$ cat config.mk
export PLATFORM = ihp-sg13g2
export DESIGN_NAME = fft_output_unloader
export DESIGN_NICKNAME = d
export VERILOG_FILES = /design/src/rtl/fft_consts.sv /design/src/rtl/fft_stream_fifo.sv /design/src/rtl/fft_output_unloader.sv
export SDC_FILE = /design/constraint.sdc
export NUM_CORES = 1
export LEC_CHECK = 0
export ABC_AREA = 1
export BUFFER_PORTS_ARGS = -buffer_cell sg13g2_buf_2
export CORE_ASPECT_RATIO = 0.8
export CORE_UTILIZATION = 32
export CTS_CLUSTER_SIZE = 7
export DETAILED_ROUTE_END_ITERATION = 12
export SYNTH_ARGS = -nofsm -noshare
export SYNTH_HDL_FRONTEND = slang
export SYNTH_HIERARCHICAL = 1
export SYNTH_SLANG_ARGS = --single-unit
$ cat constraint.sdc
create_clock -name clk -period 2 [get_ports clk]
set_input_delay 0.5 -clock clk [delete_from_list [all_inputs] [get_ports clk]]
set_output_delay 0.5 -clock clk [all_outputs]
set_load 0.1 [all_outputs]
$ cat src/rtl/fft_consts.sv
// Shared FFT frame constants, unloader state encoding and the address bit-reversal helper.
package fft_consts;

  localparam int N          = 16;
  localparam int LOG2N      = 4;
  localparam int DW_COMPLEX = 32;

  typedef enum logic [1:0] {
    ST_IDLE  = 2'd0,
    ST_RUN   = 2'd1,
    ST_DRAIN = 2'd2
  } unload_state_t;

  function automatic logic [LOG2N-1:0] bitrev(input logic [LOG2N-1:0] a);
    logic [LOG2N-1:0] r;
    r = '0;
    for (int i = 0; i < LOG2N; i++) begin
      r[i] = a[LOG2N-1-i];
    end
    return r;
  endfunction

endpackage

$ cat src/rtl/fft_stream_fifo.sv
// Synchronous FIFO with head-of-queue output; push and pop together are legal even when full.
module fft_stream_fifo #(
  parameter int DEPTH = 4,
  parameter int WIDTH = 32
) (
  input  logic                     clk,
  input  logic                     rst,
  input  logic                     push,
  input  logic [WIDTH-1:0]         push_data,
  input  logic                     pop,
  output logic [WIDTH-1:0]         pop_data,
  output logic                     full,
  output logic                     empty,
  output logic [$clog2(DEPTH):0]   count
);

  localparam int AW = $clog2(DEPTH);
  localparam logic [AW-1:0] PTR_ONE = AW'(1);
  localparam logic [AW:0]   CNT_ONE = (AW+1)'(1);
  localparam logic [AW:0]   CNT_MAX = (AW+1)'(DEPTH);

  logic [WIDTH-1:0] mem [DEPTH];
  logic [AW-1:0]    wr_ptr;
  logic [AW-1:0]    rd_ptr;
  logic             do_push;
  logic             do_pop;

  assign empty    = (count == '0);
  assign full     = (count == CNT_MAX);
  assign do_pop   = pop && !empty;
  assign do_push  = push && (!full || do_pop);
  // Storage is not reset, so the head is masked to keep the output at zero when empty.
  assign pop_data = empty ? '0 : mem[rd_ptr];

  always_ff @(posedge clk) begin
    if (rst) begin
      wr_ptr <= '0;
      rd_ptr <= '0;
      count  <= '0;
    end else begin
      if (do_push) wr_ptr <= wr_ptr + PTR_ONE;
      if (do_pop)  rd_ptr <= rd_ptr + PTR_ONE;
      if (do_push && !do_pop)      count <= count + CNT_ONE;
      else if (!do_push && do_pop) count <= count - CNT_ONE;
    end
  end

  always_ff @(posedge clk) begin
    if (do_push) mem[wr_ptr] <= push_data;
  end

endmodule

$ cat src/rtl/fft_output_unloader.sv
// Reads a finished FFT frame out of RAM port B and streams it on valid/ready,
// issuing reads only while FIFO occupancy plus in-flight reads leaves room.
module fft_output_unloader
  import fft_consts::*;
#(
  parameter int BITREV     = 0,
  parameter int FIFO_DEPTH = 4
) (
  input  logic                  clk,
  input  logic                  rst,
  input  logic                  start,
  output logic                  busy,
  output logic                  done,
  output logic                  ram_enb,
  output logic                  ram_web,
  output logic [LOG2N-1:0]      ram_addrb,
  output logic [DW_COMPLEX-1:0] ram_dinb,
  input  logic [DW_COMPLEX-1:0] ram_doutb,
  output logic [DW_COMPLEX-1:0] m_data,
  output logic                  m_valid,
  input  logic                  m_ready,
  output logic                  m_last
);

  localparam int CW = $clog2(FIFO_DEPTH);
  localparam logic [LOG2N:0]   IDX_ONE  = (LOG2N+1)'(1);
  localparam logic [LOG2N:0]   IDX_LAST = (LOG2N+1)'(N-1);
  localparam logic [LOG2N-1:0] OUT_ONE  = LOG2N'(1);
  localparam logic [LOG2N-1:0] OUT_LAST = LOG2N'(N-1);
  localparam logic [CW+1:0]    CREDITS  = (CW+2)'(FIFO_DEPTH);

  unload_state_t     state_q;
  unload_state_t     state_d;
  logic [LOG2N:0]    rd_idx;
  logic              rd_vld;
  logic [LOG2N-1:0]  out_idx;
  logic [CW:0]       occ;
  logic [CW+1:0]     pending;
  logic              fifo_full;
  logic              fifo_empty;
  logic              credit_ok;
  logic              hs;

  // rd_vld marks the read issued last cycle whose data is on ram_doutb now.
  assign pending   = {1'b0, occ} + {{(CW+1){1'b0}}, rd_vld};
  assign credit_ok = !fifo_full && (pending < CREDITS);
  assign m_valid   = !fifo_empty;
  assign hs        = m_valid && m_ready;
  assign m_last    = m_valid && (out_idx == OUT_LAST);
  assign busy      = (state_q != ST_IDLE);
  assign ram_web   = 1'b0;
  assign ram_dinb  = '0;

  always_comb begin
    if (BITREV != 0) ram_addrb = bitrev(rd_idx[LOG2N-1:0]);
    else             ram_addrb = rd_idx[LOG2N-1:0];
  end

  always_comb begin
    state_d = state_q;
    ram_enb = 1'b0;
    case (state_q)
      ST_IDLE: begin
        if (start) state_d = ST_RUN;
      end
      ST_RUN: begin
        if (credit_ok) begin
          ram_enb = 1'b1;
          if (rd_idx == IDX_LAST) state_d = ST_DRAIN;
        end
      end
      ST_DRAIN: begin
        if (hs && m_last) state_d = ST_IDLE;
      end
      default: state_d = ST_IDLE;
    endcase
  end

  always_ff @(posedge clk) begin
    if (rst) begin
      state_q <= ST_IDLE;
      rd_idx  <= '0;
      rd_vld  <= 1'b0;
      out_idx <= '0;
      done    <= 1'b0;
    end else begin
      state_q <= state_d;
      rd_vld  <= ram_enb;
      done    <= (state_q == ST_DRAIN) && hs && m_last;
      if (state_q == ST_IDLE && start) begin
        rd_idx  <= '0;
        out_idx <= '0;
      end else begin
        if (ram_enb) rd_idx  <= rd_idx + IDX_ONE;
        if (hs)      out_idx <= out_idx + OUT_ONE;
      end
    end
  end

  fft_stream_fifo #(
    .DEPTH (FIFO_DEPTH),
    .WIDTH (DW_COMPLEX)
  ) u_fifo (
    .clk       (clk),
    .rst       (rst),
    .push      (rd_vld),
    .push_data (ram_doutb),
    .pop       (hs),
    .pop_data  (m_data),
    .full      (fifo_full),
    .empty     (fifo_empty),
    .count     (occ)
  );

endmodule

# After elaboration in Yosys (flattened, before gate mapping)
# Memory sizes are Yosys's and may differ from the RTL's. A register that Yosys moved wholly into a read port is not among the register bits.
# Index checks and enable logic that the tools add are counted.
dict set report word_totals {
  memories 1
  input_bits 36
  word_cells 62
  regBits 20
  mem_bits_rw 128
  output_inout_bits 74
}
# memory words width rd rd_clocked_by_memory_dff write_ports line_no
set memory_table {}
lappend memory_table {u_fifo.mem 4 32 1 1 1 fft_stream_fifo.sv:22} ;# logic [WIDTH-1:0] mem [DEPTH];
dict set report op_classes {
  muxes 14
  n_reduce_logical 22
  n_eq_ne 9
  addsub 7
  order_cmp 1
}
# operator count
set ops {}
lappend ops {{32-bit two-way mux} 1}
lappend ops {{2-bit two-way mux} 6}
lappend ops {{1-bit logical AND} 11}
lappend ops {{2-bit inequality test, second input constant} 4}
lappend ops {{3-bit two-way mux} 2}
lappend ops {{2-bit one-hot mux with 3 select lines} 1}
lappend ops {{5-bit by 1-bit adder with 5-bit output, second input constant} 1}
lappend ops {{5-bit by 4-bit equality test with 1-bit output, second input constant} 1}
lappend ops {{2-bit by 1-bit adder with 2-bit output, second input constant} 2}
lappend ops {{3-bit by 1-bit adder with 4-bit output} 1}
lappend ops {{4-bit by 1-bit adder with 4-bit output, second input constant} 1}
lappend ops {{4-bit equality test, second input constant} 1}
lappend ops {{1-bit logical NOT} 4}
lappend ops {{4-bit by 3-bit less-than comparator with 1-bit output, second input constant} 1}
lappend ops {{1-bit two-way mux} 4}
lappend ops {{4-bit AND reduction} 1}
lappend ops {{2-bit nonzero test} 2}
lappend ops {{3-bit by 1-bit adder with 3-bit output, second input constant} 1}
lappend ops {{3-bit equality test, second input constant} 1}
lappend ops {{3-bit logical NOT} 1}
lappend ops {{3-bit by 1-bit subtractor with 3-bit output, second input constant} 1}
lappend ops {{2-bit by 1-bit equality test with 1-bit output, second input constant} 1}
lappend ops {{2-bit equality test, second input constant} 1}
lappend ops {{2-bit logical NOT} 1}
lappend ops {{other kinds (2)} 2}

# Logic depth before layout (Yosys ltp)
# Gate-level depths: netlist of run 1.
dict set report depth {
  word_depth 10
  ltp_mapped 16
  ltp_nobuf 14
}

# Modules after synthesis
# The synthesis of run 1 kept the hierarchy.
# module instances cells_each seq_area_each_um2 area_each_um2
set by_module_without_submodules {}
lappend by_module_without_submodules {fft_stream_fifo 1 760 6711.5 12466.7}
lappend by_module_without_submodules {fft_output_unloader 1 122 636.9 1576.7}

# Worst setup path before layout of run 1
# Ideal clock, no wire load.
dict set report synth_path {
  path_kind {register to output}
  from {register u_fifo.count[0]}
  to {output port m_last}
  arrival_ps 1451
  required_ps 1500
  stages_incl_launch_ff 8
  slack_ps 49
  n_path_buf 1
  cell_sequence {dfrbpq_1 -> nor2_2 -> nand2_1 -> inv_1 -> buf_1 -> inv_2 -> nand3_1 -> nor2_1}
}
dict set report synth_via {
  elab_chain_len 3
}
# item line_no
set synth_lines {}
lappend synth_lines {{start: declaration} fft_stream_fifo.sv:14} ;# output logic [$clog2(DEPTH):0] count
lappend synth_lines {{start signal: assignment} fft_stream_fifo.sv:43} ;# if (do_push && !do_pop) count <= count + CNT_ONE;
lappend synth_lines {{start signal: assignment} fft_stream_fifo.sv:44} ;# else if (!do_push && do_pop) count <= count - CNT_ONE;
lappend synth_lines {{3-bit logical NOT} fft_stream_fifo.sv:28} ;# assign empty = (count == '0);
lappend synth_lines {{via fifo_empty} fft_output_unloader.sv:40} ;# logic fifo_empty;
lappend synth_lines {{1-bit logical NOT} fft_output_unloader.sv:47} ;# assign m_valid = !fifo_empty;
lappend synth_lines {{via m_valid} fft_output_unloader.sv:20} ;# output logic m_valid,
lappend synth_lines {{1-bit logical AND} fft_output_unloader.sv:49} ;# assign m_last = m_valid && (out_idx == OUT_LAST);
lappend synth_lines {{end: declaration} fft_output_unloader.sv:22} ;# output logic m_last
# The timed path passes the listed nets, and every way through them passes these cells.

==> results of run 1 <==
-- per-layer routing --
layer	global-route usage [%]	vias up	routed length (um)
Metal1	-	3375	-
Metal2	13.1	2656	13600
Metal3	10.1	32	12000
Metal4	0.0147	0	143
Metal5	0	-	0
-- repair_timing --
item	CTS	global route
setup buffers	0	3
pin swaps	0	3
endpoints found under the setup margin	32	33
hold buffers	0	0
resized for setup	27	30
-- final cells by class --
class | count | share of cell area, %
multi-input cells | 550 | 27.8
flip-flops and latches | 150 | 39.6
tie cells | 183 | 7.16
repair buffers | 168 | 14.4
clock buffers | 49 | 8.11
inverters | 89 | 2.67
clock inverters | 10 | 0.294
-- worst paths after layout --
| check | startpoint | cells past startpoint | end |
|---|---|---|---|
| max | flop | 7 | m_data[26] |
| max reg2reg | u_fifo/count[0] | 14 | u_fifo/mem[1][23] |
| min | u_fifo/mem[1][27] | 2 | u_fifo/mem[1][27] |
| min reg2reg | u_fifo/mem[1][27] | 2 | u_fifo/mem[1][27] |
-- worst register-to-register path, stage by stage, from the launching register on --
cell and delay (ns):
dfrbpq_1 0.21, nor2_2 0.07, nand2_1 0.06, inv_2 0.05, inv_2 0.05, nand2_1 0.09, inv_1 0.12, inv_1 0.06
nand3_1 0.07, nand2_2 0.13, nor2_2 0.11, nand2_2 0.17, buf_4 0.15, buf_4 0.11, o21ai_1 0.10
-- logic make-up (layout without fill, tap and decap cells) --
group / after synthesis / count (layout) / synth area share (%)
buf+inv: 179 / 316 / 12.0
flops: 150 / 150 / 52.3
other cells: 3 / 183 / 0.155
xor+xnor: 2 / 2 / 0.207
simple gates: 313 / 313 / 20.0
compound gates: 235 / 235 / 15.3
-- Yosys cell counts (9+ instances only) --
cell / n
buf_4: 9
nor2_1: 52
nand2_1: 64
a21oi_1: 102
buf_1: 55
nand2_2: 65
buf_8: 12
inv_1: 84
nand2b_1: 64
nor3_1: 9
o21ai_1: 129
dfrbpq_1: 150
nand3_1: 39
-- through the flow --
stage	total power, mW	utilization, %
detailed placement	6.37	38.6
CTS	9.88	42.5
floorplan	5.94	-
global placement	6.33	38.6
global route	10.2	42.8
finish	9.85	42.8
-- flip-flops by register name (all words and copies together), names as in the netlist, named ones only --
signal and cells:
u_fifo/wr_ptr 2, u_fifo/mem 128, out_idx 4, u_fifo/rd_ptr 2, rd_vld 1, rd_idx 5, state_q 2, u_fifo/count 3
done 1
-- placed cells by master (no fill, tap or decap), types with 2 or more instances in the layout --
| master | n |
|---|---|
| nor2b_1 | 5 |
| nor2b_2 | 2 |
| nand2_1 | 64 |
| nand3_1 | 39 |
| nor2_2 | 4 |
| o21ai_1 | 129 |
| inv_2 | 6 |
| nor2_1 | 52 |
| a21oi_2 | 34 |
| a21oi_1 | 72 |
| buf_1 | 56 |
| tiehi | 150 |
| inv_1 | 93 |
| nand2_2 | 65 |
| nor3_2 | 4 |
| buf_2 | 64 |
| tielo | 33 |
| nor3_1 | 9 |
| buf_8 | 39 |
| dfrbpq_1 | 149 |
| nand2b_1 | 64 |
| buf_4 | 12 |
| buf_16 | 46 |
-- power groups by stage --
stage | Clock, mW | Sequential (mW) | Combinational, mW
after floorplan | 0 | 4.87 | 1.07
after global placement | 0 | 4.91 | 1.42
after detailed placement | 0 | 4.92 | 1.44
after CTS | 3.50 | 4.89 | 1.48
after global routing | 3.65 | 4.93 | 1.63
final | 3.45 | 4.89 | 1.51
==> flow_summary.yaml, run 1 <==
pwr:
  seqPwrFrac_pct: 49.7
  p_leak_nw: 1680
  clock_power_share_pct: 35.0
  cellPowerDensity_nw_per_um2: 531
  switching_power_mw: 2.11
  peakVddDrop_mv: 10.1
  combPwrFrac_pct: 15.3
  switching_share_pct: 21.4
  p_int_mw: 7.74
clock_tree:
  cts-root-buf: "buf_8"
  cts_buffer_depth: 3
  clkTransAtPathRegs_ns: 0.03
  clk_latency_ns: 0.37
  cts_buffers: 49
  cts_sinks: 150
  cts_tree: "done"
  htreeDepth: 5
synth:
  syn_area_per_cell_um2: 15.9
  yosysTopAreaCell: "dfrbpq_1"
  syn_area_um2: 14000
  synth_warnings: 4
  syn_inst: 882
  synth_cell_types: 30
  synth_ff_type: "dfrbpq_1"
  synth_top_area_share_pct: 52.3
  synth-seq-cells: 150
  yosys-top-cells-area: "dfrbpq_1 52%, o21ai_1 8.3%, a21oi_1 6.6%"
  yosysSeqAreaShare_pct: 52.3
sta:
  worst_pin_slew_ns: 0.218
  max-slew-margin-rel_pct: 91.3
  finalSetupTns_ns: 0
  hold_viol: 0
  max_freq_mhz: 531
  setup_slack_ns: 0.118
  finalCritPeriodShare_pct: 94.1
  rsz0062_at_grt: "yes"
  report.final.slew_viol_count: 0
  holdWs_ns: 0.283
  setup-violations-final: 0
  skew_ns: 0.00956
  final_period_minus_worst_setup_slack_ns: 1.88
  drv_fanout: 1
floorplan:
  fp.dieW_um: 269
  initial_core_util_pct: 32.4
  die_h_um: 222
  io_pins: 110
  core_um2: 43300
  die_area_um2: 59900
  rows: 49
  n_tap_cell: 0
placement:
  dpl_cell_area_um2: 16700
  dp_hpwl_um: 19300
  io_buffers: 76
  place_congestion: 0.486
  dp_slack_ns: 0.184
  dp_cells: 1137
flow_run:
  drv_cap: 0
status:
  violations: "fanout limit"
  outcome: "complete, but fails checks"
layout:
  seq_area_um2: 7350
  instances_no_fill: 1199
  area_growth_syn_to_layout_pct: 32.1
  multi_input_area_um2: 5150
  fillers: 2621
  drive_gt1_share_pct: 23.2
  diodes: 0
  layout.nets: 1227
  postLayoutCellArea_um2: 18500
worst_setup_path:
  reg2reg_slack_ns: 0.32
  cpLargestDelayFamily: "buffers and inverters"
  critPathMaxStageDelay_ns: 0.23
  start_kind: "flop"
  crit_fanout: 8
  cp_slowest_cell: "dfrbpq_2"
  end_kind: "primary output"
  crit_path_frequent_cell: "buf_1"
  worstPathCellList: "buf_1 > buf_1 > buf_4 > nand2b_1 > nand3_1 > a21oi_2 > buf_16"
  path_buf_inv: 4
  cp.required_ns: 1.50
  arrival_ns: 1.38
  crit_type: "flop to primary output"
drt:
  drtIter0Drc: 162
  firstDrtPassIters: 4
  drc: 0
  wire_per_inst_um: 21.4
  drt_wl_total_um: 25700
  drtAntennaViolNets: 0
  viasPerCell: 5.06
  vias: 6063
global_route:
  grt_pass1_wl_um: 40600
  antenna_found_initial: 0
  grt_pass1_vias: 6507
  grt.overflow.total: 0
  grt_usage_pct: 5.74
  grt_max_degree: 17
worst_hold_path:
  hold_path.class: "flop to flop"
Power figures use the tool's default switching activity.
==> inputs of run 2 (changes only) <==
--- a/config.mk
+++ b/config.mk
@@ -11,7 +11,10 @@
 export CORE_UTILIZATION = 32
 export CTS_CLUSTER_SIZE = 7
 export DETAILED_ROUTE_END_ITERATION = 12
+export REMOVE_ABC_BUFFERS = 1
+export SLEW_MARGIN = 20
 export SYNTH_ARGS = -nofsm -noshare
 export SYNTH_HDL_FRONTEND = slang
 export SYNTH_HIERARCHICAL = 1
 export SYNTH_SLANG_ARGS = --single-unit
+export TNS_END_PERCENT = 5
==> run 2 against run 1 <==
The flow still finishes with violations (fanout limit). Largest power group unchanged. Global-route usage grew 0.15 points. Count of clock-buffer cells in the layout stayed put. Wire length up 2.2%. Register-to-register slack lost 0.07 ns. Clock power about the same. Critical path type unchanged. Total power down 0.51%. Via count grew 0.20%. Non-clock buffer count down 9. Worst hold slack improved by 0.0011 ns. Setup slack lost 0.047 ns.
==> flow_summary.yaml, run 2 (same netlist as run 1, synthesis figures left out) <==
sta:
  worst_pin_slew_ns: 0.227
  finalCritPeriodShare_pct: 96.5
  report.final.slew_viol_count: 0
  rsz0062_at_grt: "yes"
  skew_ns: 0.0166
  setup-violations-final: 0
  max-slew-margin-rel_pct: 90.9
  final_period_minus_worst_setup_slack_ns: 1.93
  drv_fanout: 1
  hold_viol: 0
  max_freq_mhz: 518
  finalSetupTns_ns: 0
  setup_slack_ns: 0.0710
placement:
  dpl_cell_area_um2: 16400
  io_buffers: 76
  place_congestion: 0.504
  dp_slack_ns: 0.144
  dp_hpwl_um: 20200
clock_tree:
  cts_setup_buffers: 0
  cts_sinks: 150
  clk_latency_ns: 0.38
  cts_buffer_depth: 3
  clkTransAtPathRegs_ns: 0.03
  htreeDepth: 5
  cts_tree: "done"
  cts-root-buf: "buf_8"
  cts_buffers: 49
  postCtsHoldBufs: 0
  cts_resized: 26
drt:
  wire_per_inst_um: 22.1
  drtAntennaViolNets: 0
  dr_wl_metal4_um: 149
  drtIter0Drc: 212
  wl_metal3_um: 12000
  viasPerCell: 5.11
  drt-metal2-wl_um: 14100
  vias: 6075
  drc: 0
  firstDrtPassIters: 5
  drt_wl_total_um: 26300
layout:
  final_util_pct: 42.0
  regMostFlops: "u_fifo/mem"
  most-common-layout-cells: "150 x tiehi, 149 x dfrbpq_1, 129 x o21ai_1"
  area_growth_syn_to_layout_pct: 29.4
  drive_gt1_share_pct: 22.0
  largest_register_ffs: 128
  postLayoutCellArea_um2: 18200
  final_common_cell: "tiehi"
  layout.nets: 1218
  fillers: 2691
  reg_top3: "u_fifo/mem (128), rd_idx (5), out_idx (4)"
  diodes: 0
worst_setup_path:
  end_kind: "primary output"
  r2r_end: "u_fifo/mem[3][19]"
  cp_slowest_cell: "dfrbpq_2"
  start_kind: "flop"
  crit_fanout: 8
  arrival_ns: 1.43
  rr_worst_depth: 15
  r2r_start: "u_fifo/count[2]"
  critPathMaxStageDelay_ns: 0.23
  reg2reg_slack_ns: 0.25
  worstPathCellList: "inv_4 > buf_1 > buf_1 > a21oi_1 > o21ai_1 > a21oi_1 > buf_16"
  cp.required_ns: 1.50
  crit_type: "flop to primary output"
global_route:
  grt_usage_pct: 5.89
  antenna_found_initial: 0
  grt_max_degree: 17
  grt_pass1_wl_um: 41400
  grt.overflow.total: 0
  grt_pass1_vias: 6423
worst_hold_path:
  worstHoldStart: "u_fifo/mem[1][31]"
  hold_depth: 2
  min_to: "u_fifo/mem[1][31]"
  hold_path.class: "flop to flop"
floorplan:
  die_h_um: 222
  die_area_um2: 59900
  core_um2: 43300
  rows: 49
  fp.dieW_um: 269
  io_pins: 110
  n_tap_cell: 0
  initial_core_util_pct: 32.4
status:
  outcome: "complete, but fails checks"
  violations: "fanout limit"
flow_run:
  drv_cap: 0
pwr:
  p_leak_nw: 1690
  cellPowerDensity_nw_per_um2: 539
  peakVddDrop_mv: 13.6
[run 2: changes by cell type in the layout (fill, tap and decap cells not counted), sizes merged]
cell / previous run / this run
buf: 217 / 208
[run 2: how the worst max path moves through the flow]
stage	to	slack, ns	depth (start not counted)	from
after floorplan	u_fifo/mem[0][0]	-1.48	12	u_fifo/count[0]
after global placement	u_fifo/mem[3][3]	0.19	11	m_ready
after detailed placement	u_fifo/mem[3][2]	0.14	12	m_ready
after CTS	m_data[30]	-0.01	7	flop
after global routing	m_data[3]	-0.02	7	flop
final	m_data[29]	0.07	7	flop
[run 2: area by class of cell]
type                            count  area [um2]  area share (%)
Clock inverter                     10        54.4           0.299
Tie cell                          183        1330            7.31
Multi-Input combinational cell    550        5100            28.1
Timing Repair Buffer              159        2340            12.8
Inverter                           89         504            2.77
Sequential cell                   150        7350            40.4
Clock buffer                       49        1500            8.28
[run 2: through the flow]
stage / hold slack, ns / std cells / power [mW]
2_1_floorplan: 0.264 / 972 / 5.88
3_3_place_gp: 0.275 / 1130 / 6.30
3_5_place_dp: 0.279 / 1131 / 6.33
4_1_cts: 0.260 / 1190 / 9.84
5_1_grt: 0.258 / 1190 / 10.2
6_report: 0.284 / 1190 / 9.80
[run 2: critical path, delay by kind of cell, from the launching register on]
family          cells  cell delay (ns)
compound gates      3             0.33
buf+inv             4             0.52
flops               1             0.23
[run 2: power by group]
| group | switching, mW | total [mW] | internal [mW] |
|---|---|---|---|
| clock | 1.06 | 3.45 | 2.38 |
| sequential | 0.190 | 4.89 | 4.70 |
| combinational | 0.841 | 1.46 | 0.614 |
| total | 2.10 | 9.80 | 7.70 |
[run 2: per-layer routing]
metal   global-route usage, %  vias to the layer above  share of wire (%)
Metal2                   13.9                     2665                 54
Metal5                      0                        -                  0
Metal4                0.00736                        0               0.57
Metal1                      -                     3358                  -
Metal3                   10.0                       52                 46
==> inputs of run 3 (changes only) <==
--- a/config.mk
+++ b/config.mk
@@ -11,6 +11,7 @@
 export CORE_UTILIZATION = 32
 export CTS_CLUSTER_SIZE = 7
 export DETAILED_ROUTE_END_ITERATION = 12
+export RECOVER_POWER = 25
 export REMOVE_ABC_BUFFERS = 1
 export SLEW_MARGIN = 20
 export SYNTH_ARGS = -nofsm -noshare
==> run 3 against run 2 <==
The flow still finishes with violations (fanout limit). Design area fell by 0.19%. Largest cell class unchanged. Count of clock-buffer cells in the layout is the same. Largest power group unchanged. Critical path type unchanged. Cell count did not move. Sequential cell count is the same. Critical endpoint unchanged.
==> flow_summary.yaml, run 3 (same netlist as run 1, synthesis figures left out) <==
pwr:
  seqPwrFrac_pct: 50.0
  cellPowerDensity_nw_per_um2: 540
  combPwrFrac_pct: 14.8
  p_int_mw: 7.70
  p_leak_nw: 1690
  switching_power_mw: 2.09
  peakVddDrop_mv: 13.6
  clock_power_share_pct: 35.2
  switching_share_pct: 21.4
global_route:
  grt_max_degree: 17
  antenna_found_initial: 0
  grt.overflow.total: 0
  grt_usage_pct: 5.89
  grt_pass1_wl_um: 41400
  grt_pass1_vias: 6423
drt:
  drc: 0
  drtIter0Drc: 211
  wire_per_inst_um: 22.1
  drt_wl_total_um: 26300
  firstDrtPassIters: 4
  vias: 6056
  viasPerCell: 5.09
  drtAntennaViolNets: 0
floorplan:
  rows: 49
  n_tap_cell: 0
  initial_core_util_pct: 32.4
  fp.dieW_um: 269
  core_um2: 43300
  die_h_um: 222
  die_area_um2: 59900
  io_pins: 110
clock_tree:
  cts_tree: "done"
  cts_buffer_depth: 3
  postCtsHoldBufs: 0
  htreeDepth: 5
  clkTransAtPathRegs_ns: 0.03
  clk_latency_ns: 0.38
  cts_sinks: 150
  cts_buffers: 49
  cts-root-buf: "buf_8"
layout:
  largest_register_ffs: 128
  diodes: 0
  postLayoutCellArea_um2: 18100
  final_common_cell: "tiehi"
  fillers: 2701
  drive_gt1_share_pct: 20.8
  layout.nets: 1218
  regMostFlops: "u_fifo/mem"
  area_growth_syn_to_layout_pct: 29.2
  most-common-layout-cells: "150 x tiehi, 149 x dfrbpq_1, 129 x o21ai_1"
  reg_top3: "u_fifo/mem (128), rd_idx (5), out_idx (4)"
status:
  violations: "fanout limit"
  outcome: "complete, but fails checks"
worst_hold_path:
  hold_path.class: "flop to flop"
sta:
  finalSetupTns_ns: 0
  worst_pin_slew_ns: 0.436
  skew_ns: 0.0166
  max_freq_mhz: 518
  final_period_minus_worst_setup_slack_ns: 1.93
  rsz0062_at_grt: "yes"
  max-slew-margin-rel_pct: 82.6
  hold_viol: 0
  finalCritPeriodShare_pct: 96.5
  setup-violations-final: 0
  report.final.slew_viol_count: 0
  drv_fanout: 1
  holdWs_ns: 0.284
placement:
  place_congestion: 0.504
  dpl_cell_area_um2: 16400
  dp_hpwl_um: 20200
  io_buffers: 76
worst_setup_path:
  arrival_ns: 1.43
  cpLargestDelayFamily: "buffers and inverters"
  cp.required_ns: 1.50
  worstPathCellList: "inv_4 > buf_1 > buf_1 > a21oi_1 > o21ai_1 > a21oi_1 > buf_16"
  path_buf_inv: 4
  start_kind: "flop"
  end_kind: "primary output"
  cp_slowest_cell: "dfrbpq_2"
  crit_fanout: 8
  critPathMaxStageDelay_ns: 0.23
  crit_type: "flop to primary output"
flow_run:
  drv_cap: 0
run 3: changes by cell type in the layout (fill, tap and decap cells not counted), moves of 2 or more:
cell   delta
buf_1     +9
buf_2     -9
inv_1     +2
inv_2     -2
run 3: final timing paths:
path                                   startpoint                end  slack (ns)  depth (start not counted)
worst max-delay path                         flop         m_data[29]        0.07                          7
worst min-delay path            u_fifo/mem[1][31]  u_fifo/mem[1][31]        0.28                          2
worst max register to register    u_fifo/count[0]  u_fifo/mem[0][30]        0.25                         15
worst min register to register  u_fifo/mem[1][31]  u_fifo/mem[1][31]        0.28                          2
run 3: power groups by stage:
stage          combinational [mW]  clock, mW  sequential (mW)
2_1_floorplan                1.00          0             4.88
3_3_place_gp                 1.39          0             4.91
3_5_place_dp                 1.41          0             4.92
4_1_cts                      1.44       3.51             4.89
5_1_grt                      1.58       3.64             4.93
6_report                     1.45       3.45             4.89
run 3: repair_timing:
action                     4_1_cts  5_1_grt
resized for setup               26       19
setup endpoints to repair       31       30
setup buffers                    0        0
run 3: layout make-up:
cell class / instances / area (um2) / share of cell area (%)
Multi-Input combinational cell: 550 / 5090 / 28.0
Timing Repair Buffer: 159 / 2320 / 12.8
Tie cell: 183 / 1330 / 7.32
Clock buffer: 49 / 1500 / 8.29
Clock inverter: 10 / 54.4 / 0.300
Sequential cell: 150 / 7350 / 40.5
Inverter: 89 / 501 / 2.76
run 3: per-stage QoR:
| stage | std cells | total power [mW] | setup WS (ns) | util, % |
|---|---|---|---|---|
| after floorplan | 972 | 5.88 | -1.48 | - |
| after global routing | 1190 | 10.1 | -0.0186 | 41.9 |
| after CTS | 1190 | 9.84 | -0.0149 | 41.8 |
| after global placement | 1130 | 6.30 | 0.188 | 37.9 |
| final | 1190 | 9.79 | 0.0708 | 41.9 |
| after detailed placement | 1131 | 6.33 | 0.144 | 37.9 |
run 3: worst register-to-register path, delay by kind of cell, from the launching register on:
family,cells,stage delay [ns]
buf+inv,7,0.67
flops,1,0.20
simple gates,7,0.68
compound gates,1,0.06
run 3: metal layers:
layer   global-route usage, %  wire (um)  vias to the layer above
Metal3                   10.0      12000                       54
Metal2                   13.9      14100                     2642
Metal1                      -          -                     3360
Metal4                0.00736        152                        0
Metal5                      0          0                        -
